==> src/rtl/stream_fifo_rv.sv <==
// stream_fifo_rv: fully registered stream FIFO with occupancy count and
// almost-full flag. Storage is a (Depth-1)-entry circular buffer feeding a
// registered output stage; a push into an otherwise empty path bypasses the
// buffer and lands directly in the output register.
// Optional feature: define STREAM_FIFO_RV_FLUSH_EN to add a synchronous
// active-high `flush` input that empties the FIFO in one cycle.
module stream_fifo_rv #(
  parameter int unsigned DataBits        = 8,
  parameter int unsigned Depth           = 4,
  parameter int unsigned AlmostFullLevel = Depth - 1
) (
  input  logic                         clk,
  input  logic                         rst,
`ifdef STREAM_FIFO_RV_FLUSH_EN
  input  logic                         flush,
`endif
  input  logic                         in_valid,
  output logic                         in_ready,
  input  logic [DataBits-1:0]          in_data,
  output logic                         out_valid,
  input  logic                         out_ready,
  output logic [DataBits-1:0]          out_data,
  output logic [$clog2(Depth+1)-1:0]   level,
  output logic                         almost_full
);

  localparam int unsigned LevelBits = $clog2(Depth + 1);
  localparam int unsigned BufDepth  = Depth - 1;
  localparam int unsigned PtrBits   = (BufDepth > 1) ? $clog2(BufDepth) : 1;
  localparam logic [PtrBits-1:0]   PtrLast   = PtrBits'(BufDepth - 1);
  localparam logic [LevelBits-1:0] LevelFull = LevelBits'(Depth);
  localparam logic [LevelBits-1:0] LevelAf   = LevelBits'(AlmostFullLevel);
  localparam logic [LevelBits-1:0] LevelOne  = LevelBits'(1);

  logic [DataBits-1:0]  mem [BufDepth];
  logic [PtrBits-1:0]   wr_ptr, rd_ptr, wr_ptr_inc, rd_ptr_inc;
  logic                 push, pop, clear;
  logic                 buf_empty, out_load, load_from_buf, bypass, buf_write;
  logic [LevelBits-1:0] level_next;

  // Handshakes, refill source selection and next occupancy.
  always_comb begin
    push = in_valid && in_ready;
    pop  = out_valid && out_ready;
`ifdef STREAM_FIFO_RV_FLUSH_EN
    clear = flush;
`else
    clear = 1'b0;
`endif
    // out_valid tracks level != 0, so the buffer holds level-1 beats when
    // the output register is occupied; it is empty whenever level <= 1.
    buf_empty     = (level <= LevelOne);
    out_load      = !out_valid || pop;
    load_from_buf = out_load && !buf_empty;
    bypass        = out_load && buf_empty && push;
    buf_write     = push && !bypass;
    wr_ptr_inc    = (wr_ptr == PtrLast) ? '0 : wr_ptr + PtrBits'(1);
    rd_ptr_inc    = (rd_ptr == PtrLast) ? '0 : rd_ptr + PtrBits'(1);
    level_next    = level;
    if (clear) begin
      level_next = '0;
    end else if (push && !pop) begin
      level_next = level + LevelOne;
    end else if (pop && !push) begin
      level_next = level - LevelOne;
    end
  end

  // Registered status flags, pointers and output stage.
  always_ff @(posedge clk or negedge rst) begin
    if (!rst) begin
      level       <= '0;
      in_ready    <= 1'b0;
      almost_full <= 1'b0;
      out_valid   <= 1'b0;
      out_data    <= '0;
      wr_ptr      <= '0;
      rd_ptr      <= '0;
    end else begin
      level       <= level_next;
      in_ready    <= (level_next < LevelFull);
      almost_full <= (level_next >= LevelAf);
      out_valid   <= (level_next != '0);
      if (clear) begin
        wr_ptr <= '0;
        rd_ptr <= '0;
      end else begin
        if (buf_write) begin
          wr_ptr <= wr_ptr_inc;
        end
        if (load_from_buf) begin
          rd_ptr   <= rd_ptr_inc;
          out_data <= mem[rd_ptr];
        end else if (bypass) begin
          out_data <= in_data;
        end
      end
    end
  end

  // Buffer storage; contents need no reset since pointers define validity.
  always_ff @(posedge clk) begin
    if (buf_write && !clear) begin
      mem[wr_ptr] <= in_data;
    end
  end

endmodule

==> config.mk <==
export PLATFORM = ihp-sg13g2
export DESIGN_NAME = stream_fifo_rv
export DESIGN_NICKNAME = d
export VERILOG_FILES = /design/src/rtl/stream_fifo_rv.sv
export SDC_FILE = /design/constraint.sdc
export NUM_CORES = 1
export LEC_CHECK = 0
export ABC_AREA = 1
export ABC_CLOCK_PERIOD_IN_PS = 1070
export BUFFER_PORTS_ARGS = -buffer_cell sg13g2_buf_2
export CORE_ASPECT_RATIO = 0.9
export CORE_MARGIN = 24
export CORE_UTILIZATION = 40
export CTS_CLUSTER_SIZE = 4
export DETAILED_ROUTE_END_ITERATION = 16
export GPL_TIMING_DRIVEN = 0
export SYNTH_ARGS = -nofsm -noshare
export SYNTH_HDL_FRONTEND = slang
export SYNTH_SLANG_ARGS = --single-unit
==> constraint.sdc <==
create_clock -name clk -period 1.07 [get_ports clk]
set_input_delay 0.214 -clock clk [delete_from_list [all_inputs] [get_ports clk]]
set_output_delay 0.214 -clock clk [all_outputs]
set_load 0.02 [all_outputs]
==> results of run 1 <==
Yosys cell counts:
| cell | number | area share, % |
|---|---|---|
| nand2_1 | 57 | 12 |
| nor2_2 | 4 | 1.2 |
| buf_4 | 3 | 1.2 |
| a21oi_2 | 2 | 0.81 |
| tiehi | 1 | 0.20 |
| nor2b_1 | 6 | 1.5 |
| nand3_1 | 7 | 1.8 |
| nand4_1 | 5 | 1.5 |
| inv_1 | 22 | 3.3 |
| nand2b_1 | 2 | 0.51 |
| dfrbpq_1 | 42 | 57 |
| buf_16 | 2 | 2.5 |
| a22oi_1 | 5 | 1.5 |
| mux2_1 | 1 | 0.51 |
| buf_8 | 1 | 0.66 |
| o21ai_1 | 39 | 9.9 |
| inv_2 | 1 | 0.20 |
| buf_2 | 1 | 0.25 |
| a21oi_1 | 5 | 1.3 |
| and2_1 | 4 | 1.0 |
| nand2_2 | 1 | 0.30 |
| xnor2_1 | 2 | 0.81 |
stage by stage:
stage / power, mW / setup TNS (ps) / util, % / setup slack (ps) / hold slack (ps)
finish: 5.93 / 0 / 52.1 / 47.2 / 203
global route: 6.31 / -161 / 52.1 / -36.8 / 192
CTS: 5.84 / 0 / 50.0 / 3.42 / 186
detailed placement: 5.07 / -4660 / 47.0 / -214 / 281
global placement: 4.96 / -439 / 46.0 / -124 / 277
floorplan: 4.46 / 0 / - / 147 / 266
worst min-delay path by stage:
stage                              from                   to  slack [ps]  cells past startpoint
floorplan           mem[0][4]$_DFFE_PP_  mem[0][4]$_DFFE_PP_         270                      2
global placement    mem[0][3]$_DFFE_PP_  mem[0][3]$_DFFE_PP_         280                      2
detailed placement  mem[1][1]$_DFFE_PP_  mem[1][1]$_DFFE_PP_         280                      2
CTS                          in_data[7]  mem[0][7]$_DFFE_PP_         190                      3
global route                 in_data[2]  mem[0][2]$_DFFE_PP_         190                      3
finish                       in_data[7]  mem[0][7]$_DFFE_PP_         200                      3
sequential cells by signal, summed over array words and instances (netlist names):
name / count
almost_full: 1
in_ready: 1
level: 3
mem: 24
out_data: 8
out_valid: 1
rd_ptr: 2
wr_ptr: 2
cell type report:
type	instances	area share, %
buffer	6	3.79
clock buffer	9	2.90
clock inverter	6	0.726
inverter	23	2.90
multi-input combinational	140	27.4
sequential	42	45.9
tie	24	3.87
timing repair buffer	51	12.5
where the power goes:
group	internal (mW)	switching, mW
Clock	0.326	0.371
Combinational	0.833	1.05
Sequential	3.12	0.234
Total	4.28	1.66
worst min-delay path: stages:
cell and delay (ps):
buf_2 60, inv_1 60, o21ai_1 70
kinds of logic (layout without fill, tap and decap cells):
kind of cell    Yosys count  after routing  share of synthesized area, %
buf+inv                  30             95                          8.20
compound gates           51             51                          13.5
simple gates             86             86                          19.4
other cells               1             24                         0.203
mux                       1              1                         0.506
flops                    42             42                          57.4
xor+xnor                  2              2                         0.810
layer usage:
metal | track usage [%] | vias up
Metal1 | - | 880
Metal3 | 8.58 | 31
Metal4 | 0 | 4
Metal5 | 0 | -
Metal2 | 11.7 | 702
what timing repair did:
item / 4_1_cts / 5_1_grt
pin swaps: 5 / 6
resized for setup: 13 / 17
setup buffers: 6 / 8
endpoints found under the hold margin: 0 / 0
endpoints found under the setup margin: 28 / 32
==> reports/results.ini, run 1 <==
[sta]
slew-limit-headroom_pct=90.4
drv_fanout=0
hold_viol=0
slew_violations=0
max_clock_freq_ghz=0.978
fin_skew_ps=4.33
min_period_ps=1020
tightestPinTransition_ps=241
fin_crit_sh_pct=95.6
rsz0062_at_grt=true
setup_viol=0

[place]
io_buffers=25
gp_congestion=0.498
dpl_cell_area_um2=4060
detailed_place_hpwl_mm=5.01
place_inst=273

[layout]
area_growth_pct=25.5
final-seq-area_um2=2060
stdcell_area_um2=4500
fill_cells=502
fin_nets=309
drive_gt1_share_pct=20.9
final_cell_mix=nand2_1 (55), o21ai_1 (39), dfrbpq_1 (39)
mostFrequentLayoutCell=nand2_1
n_antenna_cell=0
multi_input_area_um2=1230
final_cells=301

[critical_path]
reg2reg_slack_ps=50
crit_end=mem[0][3]$_DFFE_PP_
start_kind=register
worstPathArrival_ps=1120
worst-r2r-cell-count=7
slowest_stage=dfrbpq_2
crit_family=buffers and inverters
worst-path-stages=7
reg2reg_to=mem[0][3]$_DFFE_PP_
worst-path-buf-inv=3
r2r-start=out_valid$_DFF_PN0_
crit_chain=nand2b_1, a21oi_2, nand3_1, buf_8, buf_16, buf_16, o21ai_1
required_ps=1170
cp_slowest_stage_delay_ps=200
criticalPathCategory=register to register
critPathMaxFanout=8
crit_start=out_valid$_DFF_PN0_
path_common_cell=buf_16
worstSetupEndpointType=register

[global_routing]
grt_pass1_wl_mm=10.9
grt_max_degree=9
grt_usage_pct=4.99
antenna_found_initial=0
overflow=0
grt_pass1_vias=1668

[synth]
synth-seq-area-share_pct=57.4
synth-seq-cells=42
ys_types=22
netlist_instances=213
synth_warnings=1
avgSynthCellArea_um2=16.8
netlist_area_um2=3580

[clock_network]
cts-buffers-inserted=9
clk_root_buffer_cell=buf_4
worstSkewPairLatency_ps=230
cts.path.max_buffers=2
clk_pin_slew_worst_paths_ps=50
cts_sinks=42
cts_hold_buf=0
cts_tree=built
htree_levels=3

[power_and_ir_drop]
powerDensity_nw_per_um2=1320
ir_drop_uv=17100
leakagePower_nw=282

[detailed_routing]
drt-pass1-iter-count=4
drt-initial-drc-count=74
wire_per_inst_um=23.2
drt_wl_total_mm=6.99
wl_metal3_mm=3.09
top_layer=Metal5
drt.antenna.violating_nets=0
dr_wl_metal4_um=190
viasPerCell=5.37
wl_metal2_mm=3.67
vias=1617
drc=0

[die]
die_y_um=138
start_util_pct=41.5
tap-cell-count=0
ios=26
core_area_um2=8640
die_area_um2=20400
num_rows=23
fp.dieW_um=148

[hold_path]
holdCritPathClass=primary input to register

[run_status]
status=completed

[job]
drv_cap=0

(Power assumes the default switching activity.)
==> run 2, diff against run 1 <==
--- a/config.mk
+++ b/config.mk
@@ -14,6 +14,7 @@
 export CTS_CLUSTER_SIZE = 4
 export DETAILED_ROUTE_END_ITERATION = 16
 export GPL_TIMING_DRIVEN = 0
+export PLACE_DENSITY_LB_ADDON = 0.3
 export SYNTH_ARGS = -nofsm -noshare
 export SYNTH_HDL_FRONTEND = slang
 export SYNTH_SLANG_ARGS = --single-unit
==> run 2 against run 1 <==
Effect of this change:
- global-route usage decreased by 0.093 points
- worst hold slack got worse by 13 ps
- sequential power about the same
- final cell count decreased by 0.66%
- clock power about the same
- first-iteration DRC count increased by 4.1%
- sequential share of layout area increased by 0.89 points
- via count increased by 2.3%
- fmax decreased by 0.60%
- critical path type unchanged
==> reports/results.ini, run 2 (synthesized netlist as in run 1, its figures left out) <==
[run_status]
status=completed

[detailed_routing]
drc=0  ; unchanged
drt-initial-drc-count=77  ; +4.1%
drt_wl_total_mm=7.22  ; +3.3%
wire_per_inst_um=24.2  ; +4.0%
drt.antenna.violating_nets=0  ; unchanged
viasPerCell=5.53  ; +3.0%
drt-pass1-iter-count=4  ; unchanged
vias=1654  ; +2.3%

[power_and_ir_drop]
power_frac_clock_pct=11.8  ; about the same
p_int_mw=4.24  ; -0.77%
powerDensity_nw_per_um2=1330  ; +1.1%
switching_share_pct=27.9  ; -0.029 points
leakagePower_nw=286  ; +1.5%
ir_drop_uv=12500  ; -27%
p_switching_mw=1.64  ; -0.91%
pwr-share-comb_pct=31.3  ; -0.5 points
sequentialPowerShare_pct=56.9  ; +0.4 points
total_power_mw=5.89  ; -0.81%

[layout]
final-seq-area_um2=2060  ; unchanged
fin_nets=307  ; -0.65%
multi_input_area_um2=1220  ; -0.59%
final_cell_mix=nand2_1 (57), o21ai_1 (39), dfrbpq_1 (39)
largest_register_ffs=24  ; unchanged
n_antenna_cell=0  ; unchanged
reg.largest.list=mem: 24 flops, out_data: 8 flops, level: 3 flops
regMostFlops=mem
final_core_util_pct=51.1  ; -0.99 points
mostFrequentLayoutCell=nand2_1
fill_cells=513  ; +2.2%
area_growth_pct=23.1
drive_gt1_share_pct=19.4  ; -1.5 points

[critical_path]
required_ps=1180  ; about the same
criticalPathCategory=register to register
cp_slowest_stage_delay_ps=190  ; about the same
worstSetupEndpointType=register
reg2reg_slack_ps=40  ; about the same
worstPathArrival_ps=1140  ; +20 ps
worst-path-buf-inv=3  ; unchanged
critPathMaxFanout=7  ; -1
path_common_cell=buf_1
crit_chain=nand2b_1, a21oi_2, buf_1, nand3_1, buf_8, buf_1, nand2_1, o21ai_1
crit_family=buffers and inverters
slowest_stage=dfrbpq_2
start_kind=register

[sta]
setup_viol=0  ; unchanged
rsz0062_at_grt=true
tightestPinTransition_ps=266  ; +25.1 ps
drv_fanout=0  ; unchanged
holdWs_ps=190  ; -13.1 ps
slew_violations=0  ; unchanged
min_period_ps=1030  ; +6.22 ps
fin_skew_ps=2.06  ; -2.27 ps
slew-limit-headroom_pct=89.4  ; -1.0 points
hold_viol=0  ; unchanged
fin_crit_sh_pct=96.2  ; +0.58 points
max_clock_freq_ghz=0.972  ; -0.60%

[clock_network]
cts-buffers-inserted=9  ; unchanged
clk_root_buffer_cell=buf_4
cts_sinks=42  ; unchanged
cts_tree=built
worstSkewPairLatency_ps=230  ; about the same
htree_levels=3  ; unchanged
clk_pin_slew_worst_paths_ps=40  ; about the same
cts.path.max_buffers=2  ; unchanged

[die]
tap-cell-count=0  ; unchanged
num_rows=23  ; unchanged
die_y_um=138  ; unchanged
fp.dieW_um=148  ; unchanged
start_util_pct=41.5  ; unchanged
core_area_um2=8640  ; unchanged
ios=26  ; unchanged
die_area_um2=20400  ; unchanged

[hold_path]
holdCritPathClass=primary input to asynchronous set/reset pin

[place]
detailed_place_hpwl_mm=5.09  ; +1.4%
io_buffers=25  ; unchanged
gp_congestion=0.489  ; -1.8%

[global_routing]
grt_pass1_vias=1699  ; +1.9%
overflow=0  ; unchanged
grt_busiest_layer=Metal2
grt_util_metal2_pct=11.5  ; -0.22 points
grt_pass1_wl_mm=10.8  ; -0.99%
antenna_found_initial=0  ; unchanged
grt_usage_pct=4.90  ; -0.093 points
grt_max_degree=9  ; unchanged
use_metal3_pct=8.29  ; -0.29 points
grt.metal4_usage_pct=0.177  ; +0.18 points

[job]
drv_cap=0  ; unchanged

## run 2: cell types whose count changed in the layout (fill, tap and decap cells not counted)
| cell | delta |
|---|---|
| buf_16 | -2 |
| inv_2 | +1 |
| nand2_2 | -2 |
| buf_2 | -1 |
| buf_4 | -2 |
| nand2_1 | +2 |
| inv_4 | -1 |
| buf_1 | +1 |
| buf_8 | +2 |
## run 2: path summary, 6_finish.rpt
| kind | startpoint | endpoint | cells after the start |
|---|---|---|---|
| min | rst | level[2]$_DFF_PN0_ | 1 |
| min in group clk | in_data[6] | mem[2][6]$_DFFE_PP_ | 3 |
| max | out_valid$_DFF_PN0_ | mem[2][1]$_DFFE_PP_ | 8 |
| min reg2reg | mem[2][6]$_DFFE_PP_ | mem[2][6]$_DFFE_PP_ | 2 |
| max reg2reg | out_valid$_DFF_PN0_ | mem[2][1]$_DFFE_PP_ | 8 |
| max in group asynchronous | rst | wr_ptr[0]$_DFFE_PN0P_ | 2 |
## run 2: per-stage QoR
step / setup TNS, ps / setup slack [ps] / cells / instance area [µm²]
floorplan: 0 / 147 / 236 / 3750
global placement: -333 / -103 / 261 / 3980
detailed placement: -5180 / -237 / 272 / 4060
CTS: -30.0 / -20.4 / 289 / 4260
global route: -165 / -39.9 / 299 / 4410
finish: 0 / 41.0 / 299 / 4410
## run 2: cell type report
cell class              instances  area share, %
multi-input cells             140           27.8
inverters                      23           2.88
repair buffers                 50           12.1
plain buffers                   5           2.84
clock buffers                   9           2.96
tie cells                      24           3.95
clock inverters                 6          0.740
flip-flops and latches         42           46.8
## run 2: worst reg2reg max path, delay by kind of cell (launching register included)
kind	cells	stage delay [ps]
AOI/OAI and AO/OA	2	150
buffers and inverters	3	310
and+or+nand+nor	3	250
DFF	1	190
## run 2: repair_timing
item                                    CTS  global route
setup buffers                             2            12
hold buffers                              0             0
gates resized for setup                  10            16
endpoints found under the setup margin   29            28
gates cloned                              0             0
pin swaps                                 3             9
## run 2: power by group through the flow
stage	combinational, mW	clock [mW]	sequential [mW]
2_1_floorplan	0.996	0	3.46
3_5_place_dp	1.68	0	3.38
4_1_cts	1.73	0.715	3.36
5_1_grt	2.05	0.784	3.40
6_report	1.84	0.695	3.35
3_3_place_gp	1.59	0	3.37
## run 2: metal layers
| metal | part of all wire, % | wire length [µm] | up-vias |
|---|---|---|---|
| Metal4 | 2.2 | 158 | 0 |
| Metal3 | 44 | 3150 | 33 |
| Metal2 | 54 | 3910 | 747 |
| Metal1 | - | - | 874 |
| Metal5 | 0 | 0 | - |
==> run 3, diff against run 2 <==
--- a/config.mk
+++ b/config.mk
@@ -15,6 +15,8 @@
 export DETAILED_ROUTE_END_ITERATION = 16
 export GPL_TIMING_DRIVEN = 0
 export PLACE_DENSITY_LB_ADDON = 0.3
+export SETUP_SLACK_MARGIN = 0.2
+export SLEW_MARGIN = 30
 export SYNTH_ARGS = -nofsm -noshare
 export SYNTH_HDL_FRONTEND = slang
 export SYNTH_SLANG_ARGS = --single-unit
==> run 3 against run 2 <==
Effect of this change:
- register-to-register slack hardly changed
- critical endpoint is now mem[0][0]$_DFFE_PP_
- first-iteration DRC count is 84% higher
- critical path type unchanged
- clock power is 1% higher
- final cell count is 6.7% higher
- highest routed layer unchanged
- clock skew is 2.3 ps higher
- cell area is 14% higher
- sequential cell count stayed put
- sequential power hardly changed
==> reports/results.ini, run 3 (synthesized netlist as in run 1, its figures left out) <==
[detailed_routing]
drt-pass1-iter-count=4  ; unchanged
drt-initial-drc-count=142  ; +84%
vias=1785  ; +7.9%
viasPerCell=5.60  ; +1.2%
drt.antenna.violating_nets=0  ; unchanged
drc=0  ; unchanged
drt_wl_total_mm=8.10  ; +12%
wire_per_inst_um=25.4  ; +5.1%

[die]
tap-cell-count=0  ; unchanged
die_y_um=138  ; unchanged
ios=26  ; unchanged
fp.dieW_um=148  ; unchanged
num_rows=23  ; unchanged
start_util_pct=41.5  ; unchanged
die_area_um2=20400  ; unchanged
core_area_um2=8640  ; unchanged

[power_and_ir_drop]
leakagePower_nw=262  ; -8.4%
p_int_mw=4.73  ; +11%
p_switching_mw=1.85  ; +13%
pwr-share-comb_pct=38.0  ; +6.7 points
ir_drop_uv=8500  ; -32%
sequentialPowerShare_pct=51.3  ; -5.6 points
power_frac_clock_pct=10.7  ; -1.1 points
switching_share_pct=28.1  ; +0.24 points
powerDensity_nw_per_um2=1310  ; -2.2%

[global_routing]
grt_usage_pct=5.36  ; +0.46 points
antenna_found_initial=0  ; unchanged
grt_pass1_wl_mm=11.8  ; +9.4%
grt_pass1_vias=1746  ; +2.8%
overflow=0  ; unchanged
grt_max_degree=9  ; unchanged

[sta]
fin_setup_tns_ps=0  ; unchanged
min_period_ps=1040  ; +9.59 ps
rsz0062_at_grt=true
fin_skew_ps=4.40  ; +2.34 ps
worst_slack_ps=31.4  ; -9.59 ps
hold_viol=0  ; unchanged
drv_fanout=0  ; unchanged
slew-limit-headroom_pct=89.7  ; +0.31 points
slew_violations=0  ; unchanged
max_clock_freq_ghz=0.963  ; -0.92%
setup_viol=0  ; unchanged
fin_crit_sh_pct=97.1  ; +0.90 points
tightestPinTransition_ps=258  ; -7.68 ps

[place]
detailed_place_hpwl_mm=5.02  ; -1.2%
gp_congestion=0.494  ; +0.94%
dpl_cell_area_um2=4060  ; +0.18%
io_buffers=25  ; unchanged
place_inst=272  ; unchanged
post-place-ws_ps=-227  ; +9.66 ps

[clock_network]
htree_levels=3  ; unchanged
cts.path.max_buffers=2  ; unchanged
clk_pin_slew_worst_paths_ps=50  ; about the same
cts_sinks=42  ; unchanged
clk_root_buffer_cell=buf_4
worstSkewPairLatency_ps=230  ; about the same
cts-buffers-inserted=9  ; unchanged
cts_tree=built

[layout]
reg.largest.list=mem: 24 flops, out_data: 8 flops, level: 3 flops
drive_gt1_share_pct=29.8  ; +10 points
largest_register_ffs=24  ; unchanged
regMostFlops=mem
final_cell_mix=nand2_1 (49), o21ai_1 (39), dfrbpq_1 (37)
mostFrequentLayoutCell=nand2_1
fin_nets=327  ; +6.5%
final_cells=319  ; +6.7%
stdcell_area_um2=5040  ; +14%
n_antenna_cell=0  ; unchanged
area_growth_pct=40.8

[critical_path]
reg2reg_slack_ps=30  ; about the same
worstSetupEndpointType=register
worst-r2r-cell-count=7  ; -1
criticalPathCategory=register to register
start_kind=register
slowest_stage=dfrbpq_2
worstPathArrival_ps=1130  ; about the same
path_common_cell=buf_16
cp_slowest_stage_delay_ps=190  ; about the same
crit_chain=nand2b_1, a21oi_2, nand3_1, buf_8, buf_16, buf_16, o21ai_1
r2r-start=out_valid$_DFF_PN0_
required_ps=1170  ; about the same
reg2reg_to=mem[0][0]$_DFFE_PP_
critPathMaxFanout=8  ; +1

[job]
drv_cap=0  ; unchanged

[hold_path]
holdCritPathClass=primary input to asynchronous set/reset pin

[run_status]
status=completed

-- run 3: through the flow --
stage | total power, mW | util, % | hold slack (ps)
finish | 6.58 | 58.4 | 184
global route | 6.94 | 58.4 | 148
CTS | 6.20 | 54.8 | 168
detailed placement | 5.08 | 47.0 | 282
global placement | 4.98 | 46.1 | 280
floorplan | 4.47 | - | 266
-- run 3: worst max path at each step --
stage | from | endpoint | slack (ps) | depth (start not counted)
6_report | out_valid$_DFF_PN0_ | mem[0][0]$_DFFE_PP_ | 30 | 7
5_1_grt | out_valid$_DFF_PN0_ | mem[0][2]$_DFFE_PP_ | -50 | 7
4_1_cts | out_valid$_DFF_PN0_ | mem[0][2]$_DFFE_PP_ | 60 | 7
3_5_place_dp | in_valid | mem[1][2]$_DFFE_PP_ | -230 | 8
3_3_place_gp | in_valid | out_data[1]$_DFFE_PN0P_ | -120 | 7
2_1_floorplan | in_ready$_DFF_PN0_ | mem[0][0]$_DFFE_PP_ | 190 | 6
-- run 3: worst max-delay path: cells and delay by family, from the launching register on --
kind	cells	cell delay, ps
buf+inv	3	260
compound gates	2	210
simple gates	2	240
flops	1	190
-- run 3: what timing repair did --
item | 4_1_cts | 5_1_grt
pin swaps | 15 | 18
hold buffers | 0 | 0
endpoints found under the setup margin | 39 | 42
gates cloned | 0 | 0
gates resized for setup | 43 | 33
setup buffers | 24 | 8
-- run 3: per-layer routing --
layer   global-route usage (%)  up-vias  wire length (µm)
Metal1                       -      919                 -
Metal2                    13.5      829              4410
Metal3                    8.48       37              3470
Metal4                       0        0               219
Metal5                       0        -                 0
-- run 3: cell type report --
cell class	instances	area (µm²)
Multi-Input combinational cell	140	1280
Fill cell	462	3590
Clock buffer	9	131
Inverter	23	140
Sequential cell	42	2070
Clock inverter	6	32.7
Buffer	7	230
Timing Repair Buffer	68	991
Tie cell	24	174
-- run 3: power by group through the flow --
stage	sequential, mW	combinational [mW]	clock (mW)
3_3_place_gp	3.38	1.60	0
4_1_cts	3.36	2.13	0.713
6_report	3.38	2.50	0.702
2_1_floorplan	3.47	0.996	0
3_5_place_dp	3.39	1.69	0
5_1_grt	3.43	2.72	0.786
